<file path="config.mk">
export PLATFORM = asap7
export DESIGN_NAME = serial_host_initiator
export DESIGN_NICKNAME = d
export VERILOG_FILES = /design/src/rtl/serial_host_initiator.sv
export SDC_FILE = /design/constraint.sdc
export NUM_CORES = 1
export LEC_CHECK = 0
export BUFFER_PORTS_ARGS = -buffer_cell BUFx2_ASAP7_75t_R
export CAP_MARGIN = 20
export CORE_MARGIN = 0.5
export CORE_UTILIZATION = 61
export CORNER = BC
export DETAILED_ROUTE_END_ITERATION = 7
export GPL_ROUTABILITY_DRIVEN = 0
export MAX_ROUTING_LAYER = M5
export PLACE_DENSITY = 0.95
export SKIP_CTS_REPAIR_TIMING = 1
export SYNTH_ARGS = -nofsm -noshare
export SYNTH_HDL_FRONTEND = slang
export SYNTH_SLANG_ARGS = --single-unit
</file>
<file path="constraint.sdc">
# times in ps, capacitances in fF
create_clock -name clk_100mhz -period 450 [get_ports clk_100mhz]
set_input_delay 22.5 -clock clk_100mhz [delete_from_list [all_inputs] [get_ports clk_100mhz]]
set_output_delay 22.5 -clock clk_100mhz [all_outputs]
set_load 5 [all_outputs]
</file>
<file path="src/rtl/serial_host_initiator.sv">
// serial_host_initiator: one parallel register request -> serial command bytes -> response.
// Optional response timeout built when SERIAL_HOST_TIMEOUT_EN is defined.
module serial_host_initiator #(
  parameter int unsigned PERIPH_ADDR_WIDTH = 4,
  parameter int unsigned REG_ADDR_WIDTH    = 8,
  parameter logic [7:0]  ACK_BYTE          = 8'hAC,
  parameter int unsigned TIMEOUT_CYCLES    = 100_000
) (
  input  logic                         clk_100mhz,
  input  logic                         reset,
  input  logic                         cmd_valid,
  output logic                         cmd_ready,
  input  logic                         cmd_write,
  input  logic [1:0]                   cmd_len,
  input  logic [PERIPH_ADDR_WIDTH-1:0] cmd_periph,
  input  logic [REG_ADDR_WIDTH-1:0]    cmd_reg,
  input  logic [31:0]                  cmd_wdata,
  output logic [7:0]                   tx_data,
  output logic                         tx_valid,
  input  logic                         tx_ready,
  input  logic [7:0]                   rx_data,
  input  logic                         rx_valid,
  output logic                         rsp_valid,
  output logic [31:0]                  rsp_rdata,
  output logic                         rsp_err
);

  typedef enum logic [2:0] {
    S_IDLE,
    S_SEND_HDR,
    S_SEND_REG,
    S_SEND_DATA,
    S_WAIT_RSP,
    S_DONE
  } state_t;

  state_t      state_q, state_d;
  logic        wr_q, wr_d;
  logic [1:0]  len_q, len_d;
  logic [REG_ADDR_WIDTH-1:0] reg_q, reg_d;
  logic [31:0] wdata_q, wdata_d;
  logic [1:0]  cnt_q, cnt_d;
  logic [1:0]  cnt_nx;
  logic        cmd_ready_q, cmd_ready_d;
  logic        tx_valid_q, tx_valid_d;
  logic [7:0]  tx_data_q, tx_data_d;
  logic        rsp_valid_q, rsp_valid_d;
  logic [31:0] rsp_rdata_q, rsp_rdata_d;
  logic        rsp_err_q, rsp_err_d;

`ifdef SERIAL_HOST_TIMEOUT_EN
  localparam int unsigned TO_W = $clog2(TIMEOUT_CYCLES);
  localparam logic [TO_W-1:0] TO_LAST = TO_W'(TIMEOUT_CYCLES - 1);
  logic [TO_W-1:0] to_q, to_d;
`endif

  assign cnt_nx = cnt_q + 2'd1;

  assign cmd_ready = cmd_ready_q;
  assign tx_valid  = tx_valid_q;
  assign tx_data   = tx_data_q;
  assign rsp_valid = rsp_valid_q;
  assign rsp_rdata = rsp_rdata_q;
  assign rsp_err   = rsp_err_q;

  // Next-state and next-output logic for the request/serialise/collect sequence
  always_comb begin
    state_d     = state_q;
    wr_d        = wr_q;
    len_d       = len_q;
    reg_d       = reg_q;
    wdata_d     = wdata_q;
    cnt_d       = cnt_q;
    cmd_ready_d = cmd_ready_q;
    tx_valid_d  = tx_valid_q;
    tx_data_d   = tx_data_q;
    rsp_valid_d = 1'b0;
    rsp_rdata_d = rsp_rdata_q;
    rsp_err_d   = rsp_err_q;
`ifdef SERIAL_HOST_TIMEOUT_EN
    to_d        = to_q;
`endif
    unique case (state_q)
      S_IDLE: begin
        if (cmd_valid) begin
          wr_d        = cmd_write;
          len_d       = cmd_len;
          reg_d       = cmd_reg;
          wdata_d     = cmd_wdata;
          cnt_d       = 2'd0;
          cmd_ready_d = 1'b0;
          tx_valid_d  = 1'b1;
          tx_data_d   = {cmd_write, 1'b0, cmd_len, cmd_periph};
          rsp_rdata_d = '0;
          rsp_err_d   = 1'b0;
          state_d     = S_SEND_HDR;
        end
      end
      S_SEND_HDR: begin
        if (tx_ready) begin
          tx_data_d = 8'(reg_q);
          state_d   = S_SEND_REG;
        end
      end
      S_SEND_REG: begin
        if (tx_ready) begin
          cnt_d = 2'd0;
          if (wr_q) begin
            tx_data_d = wdata_q[7:0];
            state_d   = S_SEND_DATA;
          end else begin
            tx_valid_d = 1'b0;
            state_d    = S_WAIT_RSP;
`ifdef SERIAL_HOST_TIMEOUT_EN
            to_d       = '0;
`endif
          end
        end
      end
      S_SEND_DATA: begin
        if (tx_ready) begin
          if (cnt_q == len_q) begin
            tx_valid_d = 1'b0;
            cnt_d      = 2'd0;
            state_d    = S_WAIT_RSP;
`ifdef SERIAL_HOST_TIMEOUT_EN
            to_d       = '0;
`endif
          end else begin
            cnt_d     = cnt_nx;
            tx_data_d = wdata_q[{cnt_nx, 3'b000} +: 8];
          end
        end
      end
      S_WAIT_RSP: begin
        if (rx_valid) begin
`ifdef SERIAL_HOST_TIMEOUT_EN
          to_d = '0;
`endif
          if (wr_q) begin
            rsp_err_d   = (rx_data != ACK_BYTE);
            rsp_valid_d = 1'b1;
            state_d     = S_DONE;
          end else begin
            rsp_rdata_d[{cnt_q, 3'b000} +: 8] = rx_data;
            if (cnt_q == len_q) begin
              rsp_valid_d = 1'b1;
              state_d     = S_DONE;
            end else begin
              cnt_d = cnt_nx;
            end
          end
        end
`ifdef SERIAL_HOST_TIMEOUT_EN
        else if (to_q == TO_LAST) begin
          rsp_err_d   = 1'b1;
          rsp_valid_d = 1'b1;
          state_d     = S_DONE;
        end else begin
          to_d = to_q + 1'b1;
        end
`endif
      end
      S_DONE: begin
        cmd_ready_d = 1'b1;
        state_d     = S_IDLE;
      end
      default: begin
        cmd_ready_d = 1'b1;
        tx_valid_d  = 1'b0;
        state_d     = S_IDLE;
      end
    endcase
  end

  // State and registered outputs; reset aborts any transfer in flight
  always_ff @(posedge clk_100mhz or posedge reset) begin
    if (reset) begin
      state_q     <= S_IDLE;
      wr_q        <= 1'b0;
      len_q       <= 2'd0;
      reg_q       <= '0;
      wdata_q     <= '0;
      cnt_q       <= 2'd0;
      cmd_ready_q <= 1'b1;
      tx_valid_q  <= 1'b0;
      tx_data_q   <= 8'h00;
      rsp_valid_q <= 1'b0;
      rsp_rdata_q <= '0;
      rsp_err_q   <= 1'b0;
`ifdef SERIAL_HOST_TIMEOUT_EN
      to_q        <= '0;
`endif
    end else begin
      state_q     <= state_d;
      wr_q        <= wr_d;
      len_q       <= len_d;
      reg_q       <= reg_d;
      wdata_q     <= wdata_d;
      cnt_q       <= cnt_d;
      cmd_ready_q <= cmd_ready_d;
      tx_valid_q  <= tx_valid_d;
      tx_data_q   <= tx_data_d;
      rsp_valid_q <= rsp_valid_d;
      rsp_rdata_q <= rsp_rdata_d;
      rsp_err_q   <= rsp_err_d;
`ifdef SERIAL_HOST_TIMEOUT_EN
      to_q        <= to_d;
`endif
    end
  end

endmodule
</file>
<file path="asap7_excerpts/config.mk">
# Some lines of asap7/config.mk
# The design's config.mk overrides what is set with ?=.
export DONT_USE_CELLS          = *x1p*_ASAP7* *xp*_ASAP7*
export DONT_USE_CELLS          += SDF* ICG*
export IO_PLACER_H             ?= M4
export IO_PLACER_V             ?= M5
export PLACE_DENSITY ?= 0.60
export MIN_ROUTING_LAYER       ?= M2
export MIN_CLK_ROUTING_LAYER   ?= M4
export MAX_ROUTING_LAYER       ?= M7
</file>
<file path="asap7_excerpts/tech.lef">
# Some lines of asap7/lef/asap7_tech_1x_201209.lef
LAYER M1
  TYPE ROUTING ;
  DIRECTION VERTICAL ;
  PITCH 0.036 ;
  WIDTH 0.018 ;
END M1
LAYER M2
  TYPE ROUTING ;
  DIRECTION HORIZONTAL ;
  WIDTH 0.018 ;
  PITCH 0.045 0.036 ;
END M2
LAYER M3
  TYPE ROUTING ;
  DIRECTION VERTICAL ;
  PITCH 0.036 ;
  WIDTH 0.018 ;
END M3
LAYER M4
  TYPE ROUTING ;
  DIRECTION HORIZONTAL ;
  PITCH 0.048 ;
  WIDTH 0.024 ;
END M4
LAYER M5
  TYPE ROUTING ;
  DIRECTION VERTICAL ;
  PITCH 0.048 ;
  WIDTH 0.024 ;
END M5
LAYER M6
  TYPE ROUTING ;
  DIRECTION HORIZONTAL ;
  PITCH 0.064 ;
  WIDTH 0.032 ;
END M6
LAYER M7
  TYPE ROUTING ;
  DIRECTION VERTICAL ;
  PITCH 0.064 ;
  WIDTH 0.032 ;
  TYPE ROUTING ;
  DIRECTION VERTICAL ;
END M7
# Some lines of asap7/lef/asap7sc7p5t_28_R_1x_220121a.lef
SITE asap7sc7p5t
  CLASS CORE ;
  SIZE 0.054 BY 0.270 ;
END asap7sc7p5t
</file>
<file path="asap7_excerpts/setRC.tcl">
# Some lines of asap7/setRC.tcl
# kohm/um and fF/um, for estimates until the routed wires are extracted.
set_layer_rc -layer M2 -resistance 4.62311E-02 -capacitance 1.84542E-01
set_layer_rc -layer M3 -resistance 3.63251E-02 -capacitance 1.53955E-01
set_layer_rc -layer M4 -resistance 2.03083E-02 -capacitance 1.89434E-01
set_layer_rc -layer M5 -resistance 1.93005E-02 -capacitance 1.71593E-01
set_layer_rc -layer M6 -resistance 1.18619E-02 -capacitance 1.76146E-01
set_layer_rc -layer M7 -resistance 1.25311E-02 -capacitance 1.47030E-01
set_wire_rc -signal -resistance 3.23151E-02 -capacitance 1.73323E-01
set_wire_rc -clock -resistance 5.13971E-02 -capacitance 1.44549E-01
</file>
<file path="asap7_excerpts/cells.lib">
/* Parts of the Liberty data used for synthesis and timing (excerpt, values as in the source). It
   holds, for a selection of cell families, the type with the most instances after synthesis of the
   first run. It also covers part of the worst setup path after layout of the first run. Delay
   tables are given for some arcs of that path, cut to the rows and columns near its slews and
   loads. Where several tables fit an arc's edges, the slowest sets its delay; tables that set no
   delay on this path are left out. Units and nominal conditions, the same in each file, are given
   once. Everything else is left out. */
/* asap7/lib/NLDM/asap7sc7p5t_INVBUF_RVT_FF_nldm_220122.lib.gz */
library (asap7sc7p5t_INVBUF_RVT_FF_nldm_211120) {
  delay_model : table_lookup;
  capacitive_load_unit (1,ff);
  leakage_power_unit : "1pW";
  time_unit : "1ps";
  voltage_unit : "1V";
  nom_temperature : 0;
  nom_voltage : 0.77;
  operating_conditions (PVT_0P77V_0C) {
    process : 1;
    temperature : 0;
    voltage : 0.77;
  }
  lu_table_template (delay_template_7x7_x1) {
    variable_1 : input_net_transition;
    variable_2 : total_output_net_capacitance;
  }
  cell (BUFx6f_ASAP7_75t_R) {
    area : 0.1458;
    pin (Y) {
      direction : output;
      function : "A";
      max_capacitance : 184.32;
      timing () {
        related_pin : "A";
        timing_sense : positive_unate;
        timing_type : combinational;
        cell_fall (delay_template_7x7_x1) {
          index_1 ("5, 10");
          index_2 ("23.04, 46.08, 92.16");
          values ( \
            "20.8956, 30.1405, 48.369", \
            "22.5971, 31.841, 50.0699" \
          );
        }
      }
    }
    pin (A) {
      direction : input;
      capacitance : 1.33316;
    }
  }
  cell (INVx1_ASAP7_75t_R) {
    area : 0.04374;
    leakage_power () {
      value : 32.6162;
    }
    pin (Y) {
      direction : output;
      function : "!A";
      max_capacitance : 46.08;
    }
    pin (A) {
      direction : input;
      capacitance : 0.683716;
    }
  }
}
/* asap7/lib/NLDM/asap7sc7p5t_OA_RVT_FF_nldm_211120.lib.gz */
library (asap7sc7p5t_OA_RVT_FF_nldm_211120) {
  lu_table_template (delay_template_7x7_x1) {
    variable_1 : input_net_transition;
    variable_2 : total_output_net_capacitance;
  }
  cell (OA21x2_ASAP7_75t_R) {
    area : 0.10206;
    pin (Y) {
      direction : output;
      function : "(A1 * B) + (A2 * B)";
      max_capacitance : 92.16;
      timing () {
        related_pin : "B";
        timing_sense : positive_unate;
        timing_type : combinational;
        when : "(A1 * !A2)";
        cell_rise (delay_template_7x7_x1) {
          index_1 ("40, 80");
          index_2 ("1.44, 2.88");
          values ( \
            "21.713, 24.3251", \
            "25.7161, 28.3808" \
          );
        }
      }
    }
    pin (A1) {
      direction : input;
      capacitance : 0.618357;
    }
    pin (A2) {
      direction : input;
      capacitance : 0.64849;
    }
    pin (B) {
      direction : input;
      capacitance : 0.636321;
    }
  }
}
/* asap7/lib/NLDM/asap7sc7p5t_SIMPLE_RVT_FF_nldm_211120.lib.gz */
library (asap7sc7p5t_SIMPLE_RVT_FF_nldm_250407) {
  lu_table_template (delay_template_7x7) {
    variable_1 : input_net_transition;
    variable_2 : total_output_net_capacitance;
  }
  cell (NAND2x1_ASAP7_75t_R) {
    area : 0.08748;
    cell_leakage_power : 73.0228;
    leakage_power () {
      value : 73.0228;
    }
    pin (Y) {
      direction : output;
      function : "(!A) + (!B)";
      max_capacitance : 46.08;
      timing () {
        related_pin : "B";
        timing_sense : negative_unate;
        timing_type : combinational;
        cell_rise (delay_template_7x7) {
          index_1 ("160, 320");
          index_2 ("0.72, 1.44, 2.88");
          values ( \
            "25.8527, 32.0535, 42.1948", \
            "38.1517, 46.3585, 59.5284" \
          );
        }
      }
    }
    pin (A) {
      direction : input;
      capacitance : 1.07898;
    }
    pin (B) {
      direction : input;
      capacitance : 1.08055;
    }
  }
  cell (OR2x2_ASAP7_75t_R) {
    area : 0.08748;
    pin (Y) {
      direction : output;
      function : "(A) + (B)";
      max_capacitance : 92.16;
      timing () {
        related_pin : "A";
        timing_sense : positive_unate;
        timing_type : combinational;
        cell_fall (delay_template_7x7) {
          index_1 ("40, 80");
          index_2 ("1.44, 2.88");
          values ( \
            "23.4809, 26.0188", \
            "28.4383, 31.1127" \
          );
        }
      }
    }
    pin (A) {
      direction : input;
      capacitance : 0.574119;
    }
    pin (B) {
      direction : input;
      capacitance : 0.572042;
    }
  }
}
/* asap7/lib/NLDM/asap7sc7p5t_SEQ_RVT_FF_nldm_220123.lib */
library (asap7sc7p5t_SEQ_RVT_FF_nldm_220123) {
  lu_table_template (delay_template_7x7) {
    variable_1 : input_net_transition;
    variable_2 : total_output_net_capacitance;
  }
  cell (DFFASRHQNx1_ASAP7_75t_R) {
    area : 0.37908;
    leakage_power () {
      value : 190.671;
    }
    pin (QN) {
      direction : output;
      function : "IQN";
      max_capacitance : 46.08;
      timing () {
        related_pin : "CLK";
        timing_sense : non_unate;
        timing_type : rising_edge;
        cell_rise (delay_template_7x7) {
          index_1 ("10, 20, 40");
          index_2 ("11.52, 23.04, 46.08");
          values ( \
            "74.0094, 104.727, 165.441", \
            "76.7139, 107.432, 168.159", \
            "80.6348, 111.372, 172.001" \
          );
        }
      }
    }
    pin (CLK) {
      direction : input;
      capacitance : 0.503152;
    }
    pin (D) {
      direction : input;
      capacitance : 0.623429;
    }
    pin (RESETN) {
      direction : input;
      capacitance : 0.802909;
    }
    pin (SETN) {
      direction : input;
      capacitance : 1.16446;
    }
    ff (IQN,IQNN) {
      clear : "!SETN";
      clocked_on : "CLK";
      next_state : "!D";
      preset : "!RESETN";
    }
  }
}
</file>
# Word level (Yosys, flattened, before mapping)
# Cells that the tools add are included.
word_totals:
  reg_bits: 92
  elab_cells: 98
  out_inout_bits: 44
op_classes:
  n_shift: 3
  n_eq_ne: 20
  add_sub_neg: 2
  reduce_logical: 14
  bitwise_logic: 2
  n_mux: 45
op_table:
  columns: ["op", "count"]
  rows:
  - ["32-bit 2-to-1 mux", 3]
  - ["32-bit one-hot mux with 2 select lines", 1]
  - ["8-bit 2-to-1 mux", 6]
  - ["32-bit bitwise mux", 1]
  - ["8-bit one-hot mux with 4 select lines", 1]
  - ["8-bit by 7-bit variable shift with 32-bit output (first input constant)", 1]
  - ["32-bit by 6-bit indexed part select with 8-bit output", 1]
  - ["8-bit by 7-bit indexed part select with 32-bit output", 1]
  - ["3-bit 2-to-1 mux", 9]
  - ["2-bit != test (second input constant)", 12]
  - ["7-bit AND reduction", 3]
  - ["3-bit one-hot mux with 5 select lines", 1]
  - ["2-bit 2-to-1 mux", 7]
  - ["1-bit 2-to-1 mux", 12]
  - ["8-bit != test (second input constant)", 1]
  - ["2-bit one-hot mux with 4 select lines", 1]
  - ["4-bit AND reduction", 2]
  - ["4-bit nonzero test", 2]
  - ["5-bit negator with 7-bit output", 1]
  - ["3-bit by 2-bit == test with 1-bit output (second input constant)", 2]
  - ["3-bit == test (second input constant)", 2]
  - ["6-bit AND reduction", 1]
  - ["1-bit one-hot mux with 2 select lines", 2]
  - ["1-bit one-hot mux with 4 select lines", 1]
  - ["10 further kinds", 12]

# Logic depth before layout (Yosys ltp)
# Gate-level depths: netlist of the first run.
logic_depth:
  depth_word: 6
  mapped_depth: 8
  depth_no_buf: 5

# Least setup slack after synthesis of the first run
# No wires, ideal clock.
synth_path:
  path_type: "register to register"
  startpoint: "reg state_q[0]"
  endpoint: "reg tx_data_q[0] (netlist: tx_data[0])"
  path_buffers: 3
  path_slack_ps: 259.3
  t_required_ps: 435.4
  setup_time_ps: 14.6
  t_arrival_ps: 176.0
  stages_incl_launch_ff: 9
  cell_sequence: "DFFASRHQNx1 -> BUFx6f -> AND3x4 -> AOI21x1 -> OR4x1 -> BUFx6f -> BUFx12f -> NAND2x1 -> OA21x2"
synth_between:
  elab_chain_cells: 3
  elab_cells_between_ends: 13
synth_rtl:
  columns: ["element", "line", "source"]
  rows:
  - ["from (decl)", "37", "state_t state_q, state_d;"]
  - ["from (signal assigned)", "195", "state_q <= state_d;"]
  - ["3-bit by 2-bit == test with 1-bit output, or another cell as far along", "83", "unique case (state_q)"]
  - ["4-bit nonzero test (no source line) / 2-bit != test (equally long branches)", null, null]
  - ["7-bit AND reduction (no source line)", null, null]
  - ["to (signal assigned)", "203", "tx_data_q <= tx_data_d;"]
  - ["to (decl)", "46", "logic [7:0] tx_data_q, tx_data_d;"]
# Several ways; a longest one is shown, not always the timed one.
# A chain may end at the register's enable or synchronous reset.

# Worst setup path in the final report of the first run
layout_path:
  startpoint: "reg state_q[0]"
  endpoint: "reg wdata_q[7]"
layout_between:
  elab_chain_cells: 2
layout_rtl:
  columns: ["element", "line", "source"]
  rows:
  - ["3-bit zero test", "83", null]
  - ["2-bit AND reduction (no source line)", null, null]
  - ["to (signal assigned)", "199", "wdata_q <= wdata_d;"]
  - ["to (decl)", "41", "logic [31:0] wdata_q, wdata_d;"]
# No other way between the ends.

# Use of the excerpt's cells after synthesis of the first run
synth_cells_by_type:
  columns: ["lib_cell", "count", "total_area_um2"]
  rows:
  - ["DFFASRHQNx1", 92, 34.875]
  - ["INVx1", 75, 3.280]
  - ["NAND2x1", 68, 5.949]
  - ["OA21x2", 55, 5.613]
  - ["OR2x2", 8, 0.700]
  - ["BUFx6f", 4, 0.583]
  - ["types not in the excerpt (25)", 179, 18.619]
  - ["all cells", 481, 69.620]

# Cell delays on the worst setup path of the routed design of the first run
# Loads are pin plus wire capacitance. Wire resistance can move a delay away from a plain table lookup.
layout_path_start:
  path_type: "register to register"
  launch_clock_arrival_ps: 49.3
layout_arcs:
  columns: ["lib_cell", "arc", "edge_in_out", "input_wire_delay_ps", "in_slew_ps", "output_load_fF", "arc_delay_ps", "t_out_ps"]
  rows:
  - ["DFFASRHQNx1", "CLK->QN", "rise->rise", 0.0, 23.2, 24.08, 106.5, 155.8]
  - ["NAND2x1", "B->Y", "rise->fall", 4.6, 159.8, 5.78, 40.3, 200.7]
  - ["OR2x2", "A->Y", "fall->fall", 0.2, 58.3, 1.53, 25.9, 226.7]
  - ["BUFx6f", "A->Y", "fall->fall", 0.1, 9.3, 88.13, 23.5, 250.4]
  - ["NAND2x1", "B->Y", "fall->rise", 64.5, 207.7, 1.50, 36.7, 351.6]
  - ["OA21x2", "B->Y", "rise->rise", 0.3, 41.0, 0.66, 20.4, 372.3]
layout_path_end:
  t_arrival_ps: 372.3
  t_required_ps: 485.4
  path_slack_ps: 113.1

==> flow_summary.yaml, run 1 <==
run:
  cap_violations: 0
sta:
  fin_setup_tns_ps: 0
  finalClockSkew_ps: 4.64
  setup_ws_ps: 113
  tightest_slew_ps: 216
  finalSetupViolations: 0
  fin_crit_sh_pct: 74.9
  fin_crit_ps: 337
  fmax_ghz: 2.97
  rsz0062_at_grt: "no"
  relSlewSlack_pct: 32.7
  hold_viol: 0
  slew_violations: 0
placed_design:
  port_buffers: 103
  placed_cell_area_um2: 80.8
  dp_hpwl_um: 1010
  place_ws_ps: 162
routing:
  viasPerCell: 6.79
  wl_per_cell_um: 1.85
  drt_iter0_drc: 124
  wl_m4_um: 173
  final_antenna_net_count: 0
  dr.pass1.iters: 4
  drc_errors: 0
  vias: 5648
  m3WireLength_um: 879
  finalWirelength_um: 1540
  wirelength_m2_um: 440
yosys:
  ys_seq_elements: 92
  syn_area_um2: 69.6
  yosysUniqueCellTypes: 31
  yosysSeqAreaShare_pct: 50.1
  synthCells: 481
  ys_warn_count: 1
  avgSynthCellArea_um2: 0.145
pwr:
  powerDensity_nw_per_um2: 15900
  p_total_mw: 1.41
  ir_drop_mv: 8.79
  p_leak_nw: 43.1
worst_setup_path:
  r2r_slack_ps: 113
  arrival_ps: 372
  path_max_fanout: 88
  start_kind: "flop"
  cp_data_required_time_ps: 485
  worst_r2r_endpoint: "wdata_q[7]"
  r2r-start: "state_q[0]"
  critical_path_class: "reg2reg"
  crit_start: "state_q[0]"
  reg2regPathDepth: 5
  cp-end-kind: "flop"
min_path:
  hold_depth: 3
  holdPathEnd: "len_q[0]"
  min_from: "cmd_len[0]"
  hold_class: "in2reg"
clock_tree:
  clock_latency_ps: 49
  cts.clk_slew.worst_paths_ps: 23
  clk_root_buffer_cell: "BUFx4"
  cts_num_sinks: 92
  htreeDepth: 3
  tritoncts: "done"
  numCtsBuffers: 9
  cts_buffer_depth: 2
global_route:
  grt_max_degree: 89
  grt.overflow.total: 0
  grt_pass1_wl_um: 2210
  grt_pass1_vias: 4873
  grt_use_total_pct: 16.3
die:
  start_util_pct: 62.2
  core_um2: 112
  dieWidth_um: 11.7
  die_area_um2: 136
  chipHeight_um: 11.7
  rows: 39
  pin_count: 104
finish:
  finalNetCount: 809
  finish.utilization_pct: 79.6
  drive_above_1_share_pct: 39.8
  diodes: 0
  area_growth_pct: 28.1
  fin_area_um2: 89.2
status:
  outcome: "completed"
==> state kept, by name, summed over array words and instances (netlist names) <==
signal / flops
wr_q: 1
cnt_q: 2
cmd_ready: 1
rsp_err: 1
wdata_q: 32
tx_data: 8
rsp_valid: 1
reg_q: 8
rsp_rdata: 32
len_q: 2
state_q: 3
tx_valid: 1
==> worst max-delay path, stage by stage, from the launching register on <==
cell	delay, ps
DFFASRHQNx1	107
NAND2x1	40
OR2x2	26
BUFx6f	24
NAND2x1	37
OA21x2	20
==> final cells by class <==
cell class                      count  area [um^2]
Clock buffer                       12         1.30
Clock inverter                      4        0.365
Fill cell                         464         22.8
Inverter                           76         3.35
Multi-Input combinational cell    280         28.5
Sequential cell                    92         34.9
Tap cell                           78         2.27
Tie cell                           92         4.02
Timing Repair Buffer              198         14.5
==> routing by layer <==
| layer | up-vias | track usage (%) | share of wire (%) |
|---|---|---|---|
| M1 | 2085 | - | - |
| M7 | - | - | 0 |
| M4 | 75 | 3.02 | 11 |
| M6 | 0 | - | 0 |
| M2 | 2987 | 28.0 | 29 |
| M3 | 501 | 26.6 | 57 |
| M5 | 0 | 3.45 | 2.9 |
==> cells in the final DEF (no fill, tap or decap), types with 8 or more instances in the layout <==
| master | netlist | routed |
|---|---|---|
| NAND2x1 | 68 | 68 |
| AND2x2 | 10 | 10 |
| INVx1 | 75 | 74 |
| OA21x2 | 55 | 55 |
| OR2x2 | 8 | 8 |
| BUFx4 | 0 | 9 |
| OR3x1 | 8 | 8 |
| DFFASRHQNx1 | 92 | 92 |
| AO21x1 | 27 | 27 |
| BUFx2 | 22 | 197 |
| OA211x2 | 9 | 9 |
| OAI21x1 | 10 | 10 |
| AND4x1 | 10 | 10 |
| TIEHIx1 | 1 | 92 |
| AO32x1 | 36 | 36 |
==> stage by stage <==
| step | cells | hold slack [ps] |
|---|---|---|
| after floorplan | 572 | 27.0 |
| after global placement | 724 | 38.2 |
| after detailed placement | 724 | 38.5 |
| after CTS | 740 | -14.8 |
| after global routing | 832 | 0.782 |
| final | 832 | 1.37 |
==> logic make-up (layout without fill, tap and decap cells) <==
family | count (synthesis) | in the layout | synth area share [%]
other cells | 1 | 92 | 0.0628
xor+xnor | 2 | 2 | 0.503
compound gates | 157 | 157 | 24.5
buf+inv | 108 | 290 | 8.94
simple gates | 121 | 121 | 15.9
flops | 92 | 92 | 50.1
==> synthesized netlist by cell type <==
| master | number | share of area [%] |
|---|---|---|
| NAND2x1 | 68 | 8.5 |
| AND5x1 | 1 | 0.17 |
| DFFASRHQNx1 | 92 | 50 |
| AND3x1 | 6 | 0.75 |
| XNOR2x1 | 2 | 0.50 |
| BUFx3 | 5 | 0.63 |
| AO32x1 | 36 | 6.0 |
| AOI22x1 | 1 | 0.21 |
| OA211x2 | 9 | 1.5 |
| BUFx6f | 4 | 0.84 |
| AO21x2 | 1 | 0.15 |
| AO21x1 | 27 | 3.4 |
| AND3x4 | 1 | 0.29 |
| BUFx12f | 1 | 0.38 |
| INVx1 | 75 | 4.7 |
| BUFx2 | 22 | 2.3 |
| AOI21x1 | 4 | 0.67 |
| OR4x1 | 2 | 0.29 |
| OR5x1 | 1 | 0.17 |
| INVx2 | 1 | 0.084 |
| AND4x1 | 10 | 1.5 |
| OAI21x1 | 10 | 1.7 |
| NAND3x1 | 2 | 0.46 |
| AO22x1 | 7 | 1.3 |
| OR3x1 | 8 | 1.0 |
| AND2x2 | 10 | 1.3 |
| TIEHIx1 | 1 | 0.063 |
| OA21x2 | 55 | 8.1 |
| AO221x1 | 7 | 1.5 |
| OR2x2 | 8 | 1.0 |
| NOR2x1 | 4 | 0.50 |
==> report_power, final <==
group	switching, mW	total [mW]	internal (mW)
clock network	0.109	0.183	0.0748
logic	0.349	0.710	0.361
registers	0.117	0.522	0.404
==> worst max path at each step <==
stage	slack, ps	cells past startpoint	end
6_report	113	5	wdata_q[7]
3_3_place_gp	168	5	tx_data[5]
3_5_place_dp	162	5	tx_data[2]
2_1_floorplan	187	1	cmd_ready
4_1_cts	157	5	tx_data[6]
5_1_grt	141	5	tx_data[6]
(Power assumes the default switching activity.)
==> run 2, diff against run 1 <==
--- a/config.mk
+++ b/config.mk
@@ -5,15 +5,16 @@
 export SDC_FILE = /design/constraint.sdc
 export NUM_CORES = 1
 export LEC_CHECK = 0
+export ABC_AREA = 1
 export BUFFER_PORTS_ARGS = -buffer_cell BUFx2_ASAP7_75t_R
 export CAP_MARGIN = 20
 export CORE_MARGIN = 0.5
-export CORE_UTILIZATION = 61
+export CORE_UTILIZATION = 57
 export CORNER = BC
 export DETAILED_ROUTE_END_ITERATION = 7
 export GPL_ROUTABILITY_DRIVEN = 0
 export MAX_ROUTING_LAYER = M5
-export PLACE_DENSITY = 0.95
+export PLACE_DENSITY = 0.92
 export SKIP_CTS_REPAIR_TIMING = 1
 export SYNTH_ARGS = -nofsm -noshare
 export SYNTH_HDL_FRONTEND = slang
==> constraint.sdc (replaced) <==
# times in ps, capacitances in fF
create_clock -name clk_100mhz -period 310 [get_ports clk_100mhz]
set_input_delay 15.5 -clock clk_100mhz [delete_from_list [all_inputs] [get_ports clk_100mhz]]
set_output_delay 15.5 -clock clk_100mhz [all_outputs]
set_load 5 [all_outputs]
==> flow_summary.yaml, run 2 <==
status:
  outcome: "completed"
worst_setup_path:
  critical_path_class: "reg2reg"
  start_kind: "flop"
  arrival_ps: 327
  path_max_fanout: 19
  cp-end-kind: "flop"
  cp_data_required_time_ps: 353
finish:
  fillCellCount: 525
  final_common_cell: "BUFx2"
  drive_above_1_share_pct: 32.5
  layout_common_cells: "205 x BUFx2, 100 x INVx1, 94 x OAI21x1, 92 x DFFASRHQNx1, 92 x TIEHIx1"
  area_growth_pct: 28.5
  diodes: 0
  finalNetCount: 900
global_route:
  grt_use_m3_pct: 26.5
  grt_use_m4_pct: 3.35
  grt_pass1_vias: 5360
  grt_pass1_wl_um: 2610
  gr-usage-m2_pct: 28.7
  grt.overflow.total: 0
  grt_use_total_pct: 16.6
  grt_max_degree: 44
  top_usage_layer: "M2"
yosys:
  yosysUniqueCellTypes: 29
  async_reset_ff_share_pct: 100
  synth_comb_area_leader: "compound AO/OA/AOI/OAI gates"
  synth_xor_area_share_pct: 0.833
  yosys_most_used_dff: "DFFASRHQNx1"
  yosysSeqAreaShare_pct: 45.3
  synthAdderAreaFrac_pct: 0
  synth-compound-area-share_pct: 26.1
  yosys-top-cells-area: "DFFASRHQNx1 45%, OAI21x1 14%, INVx1 5.7%, AO21x1 5.6%, AND3x1 5.1%"
  synthSimpleGateAreaFrac_pct: 18.7
  avgSynthCellArea_um2: 0.140
  synth_top_cell_area_share_pct: 45.3
  yosysTopAreaCell: "DFFASRHQNx1"
  ys_seq_elements: 92
  ys_warn_count: 1
  synthCells: 550
  syn_area_um2: 77.0
  yosysMostFrequentCell: "INVx1"
  synthTopCellsByCount: "101 x INVx1, 94 x OAI21x1, 92 x DFFASRHQNx1"
pwr:
  ir_drop_mv: 7.04
  powerDensity_nw_per_um2: 21800
  netSwitchingFraction_pct: 48.0
  p_comb_share_pct: 56.4
  p_leak_nw: 48.1
  internal_power_mw: 1.12
  power.switching_mw: 1.04
  p_clk_share_pct: 13.7
  pwr-share-seq_pct: 29.8
routing:
  viasPerCell: 6.83
  final_antenna_net_count: 0
  wl_per_cell_um: 2.00
  dr.pass1.iters: 6
  finalWirelength_um: 1860
  vias: 6347
  drt_iter0_drc: 201
  drc_errors: 0
sta:
  fin_crit_ps: 284
  fin_crit_sh_pct: 91.5
  hold_viol: 0
  finalClockSkew_ps: 3.81
  rsz0062_at_grt: "no"
  slew_violations: 0
  fin_setup_tns_ps: 0
  tightest_slew_ps: 129
  finalSetupViolations: 0
  fmax_ghz: 3.52
  hold_ws_ps: 2.23
  relSlewSlack_pct: 59.6
clock_tree:
  cts.clk_slew.worst_paths_ps: 19
  tritoncts: "done"
  cts_buffer_depth: 2
  clock_latency_ps: 50
  numCtsBuffers: 9
  clk_root_buffer_cell: "BUFx4"
  htreeDepth: 3
  cts_num_sinks: 92
placed_design:
  dp_hpwl_um: 1220
  port_buffers: 103
die:
  die_area_um2: 159
  chipHeight_um: 12.6
  rows: 42
  dieWidth_um: 12.6
  start_util_pct: 58.8
  pin_count: 104
  core_um2: 131
run:
  cap_violations: 0
min_path:
  hold_class: "in2reg"
run 2: changes by cell type after synthesis, moves of 14 or more:
| cell | previous run | this run |
|---|---|---|
| OAI21x1 | 10 | 94 |
| OA21x2 | 55 | 3 |
| AND3x1 | 6 | 45 |
| AO32x1 | 36 | 0 |
| NAND2x1 | 68 | 33 |
| INVx1 | 75 | 101 |
| AO21x1 | 27 | 49 |
| NOR2x1 | 4 | 21 |
| AOI22x1 | 1 | 17 |
| NAND2x2 | 0 | 14 |
run 2: kinds of logic after synthesis:
kind of cell | after synthesis
DFF | 92
buffers and inverters | 131
xor gates and xnor gates | 4
AOI/OAI and AO/OA | 180
and+or+nand+nor | 142
other | 1
run 2: area by class of cell:
cell class | instances | area [um^2] | share of cell area, %
sequential | 92 | 34.9 | 35.2
timing repair buffer | 214 | 15.8 | 16.0
multi-input combinational | 326 | 35.1 | 35.5
tap | 84 | 2.45 | 2.48
clock buffer | 14 | 1.75 | 1.77
tie | 92 | 4.02 | 4.07
clock inverter | 2 | 0.175 | 0.177
inverter | 105 | 4.74 | 4.79
run 2: path summary, 6_finish.rpt:
kind                       slack (ps)       start             to  cells after the start
max reg2reg                        26  state_q[2]  rsp_rdata[28]                      7
min in group asynchronous           8       reset    wdata_q[16]                      4
max in group asynchronous         204       reset           wr_q                      5
min                                 2  rx_data[0]  rsp_rdata[24]                      4
min reg2reg                        39    tx_valid       tx_valid                      1
max                                26  state_q[2]  rsp_rdata[28]                      7
run 2: power by group through the flow:
stage / combinational (mW) / clock [mW] / sequential [mW]
after global placement: 1.14 / 0 / 0.649
after detailed placement: 1.16 / 0 / 0.652
after floorplan: 1.05 / 0 / 0.632
after global routing: 1.26 / 0.310 / 0.649
after CTS: 1.16 / 0.294 / 0.640
final: 1.22 / 0.297 / 0.644
run 2: metrics by stage:
stage	setup WS (ps)	instances	power, mW	cell area [um^2]	util, %
finish	26.3	929	2.16	99.0	75.5
global route	17.9	929	2.21	99.0	75.5
CTS	29.8	828	2.10	91.6	69.9
detailed placement	32.0	812	1.81	89.7	68.4
global placement	39.5	812	1.79	89.7	68.4
floorplan	53.6	641	1.68	81.0	-
run 2: worst max-delay path, cell delays in order (launching register included):
cell and delay, ps:
DFFASRHQNx1 78, NOR2x2 44, NAND2x1 29, NAND2x2 13
NAND2x2 41, INVx4 31, NAND2x2 23, OAI21x1 10
run 2: metal layers:
| layer | wire (um) | up-vias |
|---|---|---|
| M4 | 245 | 92 |
| M6 | 0 | 0 |
| M3 | 1010 | 648 |
| M7 | 0 | - |
| M2 | 539 | 3342 |
| M1 | - | 2265 |
| M5 | 69 | 0 |
==> run 3, diff against run 2 <==
--- a/config.mk
+++ b/config.mk
@@ -8,13 +8,15 @@
 export ABC_AREA = 1
 export BUFFER_PORTS_ARGS = -buffer_cell BUFx2_ASAP7_75t_R
 export CAP_MARGIN = 20
+export CORE_ASPECT_RATIO = 0.9
 export CORE_MARGIN = 0.5
-export CORE_UTILIZATION = 57
+export CORE_UTILIZATION = 59
 export CORNER = BC
+export CTS_BUF_LIST = BUFx2_ASAP7_75t_R
 export DETAILED_ROUTE_END_ITERATION = 7
 export GPL_ROUTABILITY_DRIVEN = 0
 export MAX_ROUTING_LAYER = M5
-export PLACE_DENSITY = 0.92
+export PLACE_DENSITY = 0.94
 export SKIP_CTS_REPAIR_TIMING = 1
 export SYNTH_ARGS = -nofsm -noshare
 export SYNTH_HDL_FRONTEND = slang
==> flow_summary.yaml, run 3 (synthesized netlist as in run 2, its figures left out) <==
die:
  die_area_um2: 154
  start_util_pct: 61.0
  dieWidth_um: 13.0
  chipHeight_um: 11.8
  rows: 39
  core_um2: 126
  pin_count: 104
global_route:
  grt_max_degree: 44
  grt_pass1_vias: 5333
  grt.overflow.total: 0
  grt_use_total_pct: 17.5
  grt_pass1_wl_um: 2560
status:
  outcome: "completed"
clock_tree:
  cts.clk_slew.worst_paths_ps: 33
  tritoncts: "done"
  htreeDepth: 3
  clock_latency_ps: 52
  cts_buffer_depth: 2
  clk_root_buffer_cell: "BUFx2"
  cts_num_sinks: 92
  numCtsBuffers: 9
routing:
  drt_iter0_drc: 125
  vias: 6220
  final_antenna_net_count: 0
  dr.pass1.iters: 4
  drc_errors: 0
  wl_per_cell_um: 1.93
  viasPerCell: 6.70
  finalWirelength_um: 1790
sta:
  tightest_slew_ps: 135
  slew_violations: 0
  finalClockSkew_ps: 4.70
  hold_viol: 0
  fin_crit_sh_pct: 90.5
  fin_setup_tns_ps: 0
  relSlewSlack_pct: 57.7
  finalSetupViolations: 0
  fin_crit_ps: 281
  rsz0062_at_grt: "no"
  fmax_ghz: 3.56
worst_setup_path:
  crit_start: "state_q[2]"
  cp_data_required_time_ps: 357
  arrival_ps: 327
  r2r-start: "state_q[2]"
  start_kind: "flop"
  path_max_fanout: 18
  cp-end-kind: "flop"
  critical_path_class: "reg2reg"
min_path:
  min_from: "cmd_len[0]"
  hold_class: "in2reg"
finish:
  drive_above_1_share_pct: 33.0
  area_growth_pct: 28.2
  layout_common_cells: "218 x BUFx2, 100 x INVx1, 94 x OAI21x1, 92 x DFFASRHQNx1, 92 x TIEHIx1"
  final_common_cell: "BUFx2"
  diodes: 0
  fin_area_um2: 98.7
  multiInputGateArea_um2: 35.1
  fillCellCount: 521
  regArea_um2: 34.9
  finalNetCount: 906
pwr:
  powerDensity_nw_per_um2: 20900
  p_leak_nw: 47.6
  ir_drop_mv: 6.48
run:
  cap_violations: 0
placed_design:
  placed_cell_area_um2: 89.6
  dp_hpwl_um: 1240
  port_buffers: 103
==> run 3: changes by cell type in the layout (fill, tap and decap cells not counted), sizes merged <==
| cell | before | now |
|---|---|---|
| BUF | 228 | 229 |
| CKINVDC | 0 | 1 |
| INV | 107 | 111 |
==> run 3: path summary, 6_finish.rpt <==
| check | end | slack (ps) | cells after the start |
|---|---|---|---|
| max | rsp_rdata[2] | 29 | 7 |
| min | len_q[0] | 1 | 4 |
| max reg2reg | rsp_rdata[2] | 29 | 7 |
| min reg2reg | rsp_err | 38 | 1 |
| max in group asynchronous | wdata_q[5] | 218 | 5 |
| min in group asynchronous | rsp_rdata[4] | 11 | 4 |
==> run 3: cell type report <==
cell class / count / area share [%]
clock buffers: 9 / 0.665
tie cells: 92 / 4.08
clock inverters: 7 / 0.739
multi-input cells: 326 / 35.6
inverters: 105 / 4.80
well taps: 78 / 2.30
repair buffers: 220 / 16.5
flip-flops and latches: 92 / 35.3
==> run 3: routing by layer <==
| layer | share of wire, % | wire length, um | vias up | GRT usage (%) |
|---|---|---|---|---|
| M1 | - | - | 2277 | - |
| M2 | 29 | 518 | 3278 | 32.6 |
| M3 | 53 | 951 | 592 | 27.2 |
| M4 | 15 | 263 | 73 | 2.49 |
| M5 | 3.1 | 55 | 0 | 4.01 |
| M6 | 0 | 0 | 0 | - |
| M7 | 0 | 0 | - | - |
==> run 3: stage by stage <==
| step | total power [mW] | hold slack [ps] | cells | worst slack, ps | utilization, % |
|---|---|---|---|---|---|
| 3_5_place_dp | 1.81 | 33.2 | 807 | 39.0 | 71.0 |
| 4_1_cts | 2.01 | -25.1 | 823 | 35.6 | 72.1 |
| 5_1_grt | 2.13 | 0.149 | 929 | 23.1 | 78.2 |
| 6_report | 2.06 | 1.45 | 929 | 29.3 | 78.2 |
| 2_1_floorplan | 1.68 | 18.4 | 641 | 53.6 | - |
| 3_3_place_gp | 1.79 | 33.2 | 807 | 43.5 | 71.0 |
==> run 3: power breakdown <==
part           total, mW  switching [mW]  internal [mW]
registers          0.642          0.0712          0.570
logic               1.21           0.793          0.416
clock network      0.212           0.160         0.0521
==> run 3: critical path, stage by stage, from the launching register on <==
cell and delay (ps):
DFFASRHQNx1 81, NOR2x2 44, NAND2x1 28, NAND2x2 13, NAND2x2 38, INVx4 31
NAND2x2 23, OAI21x1 9
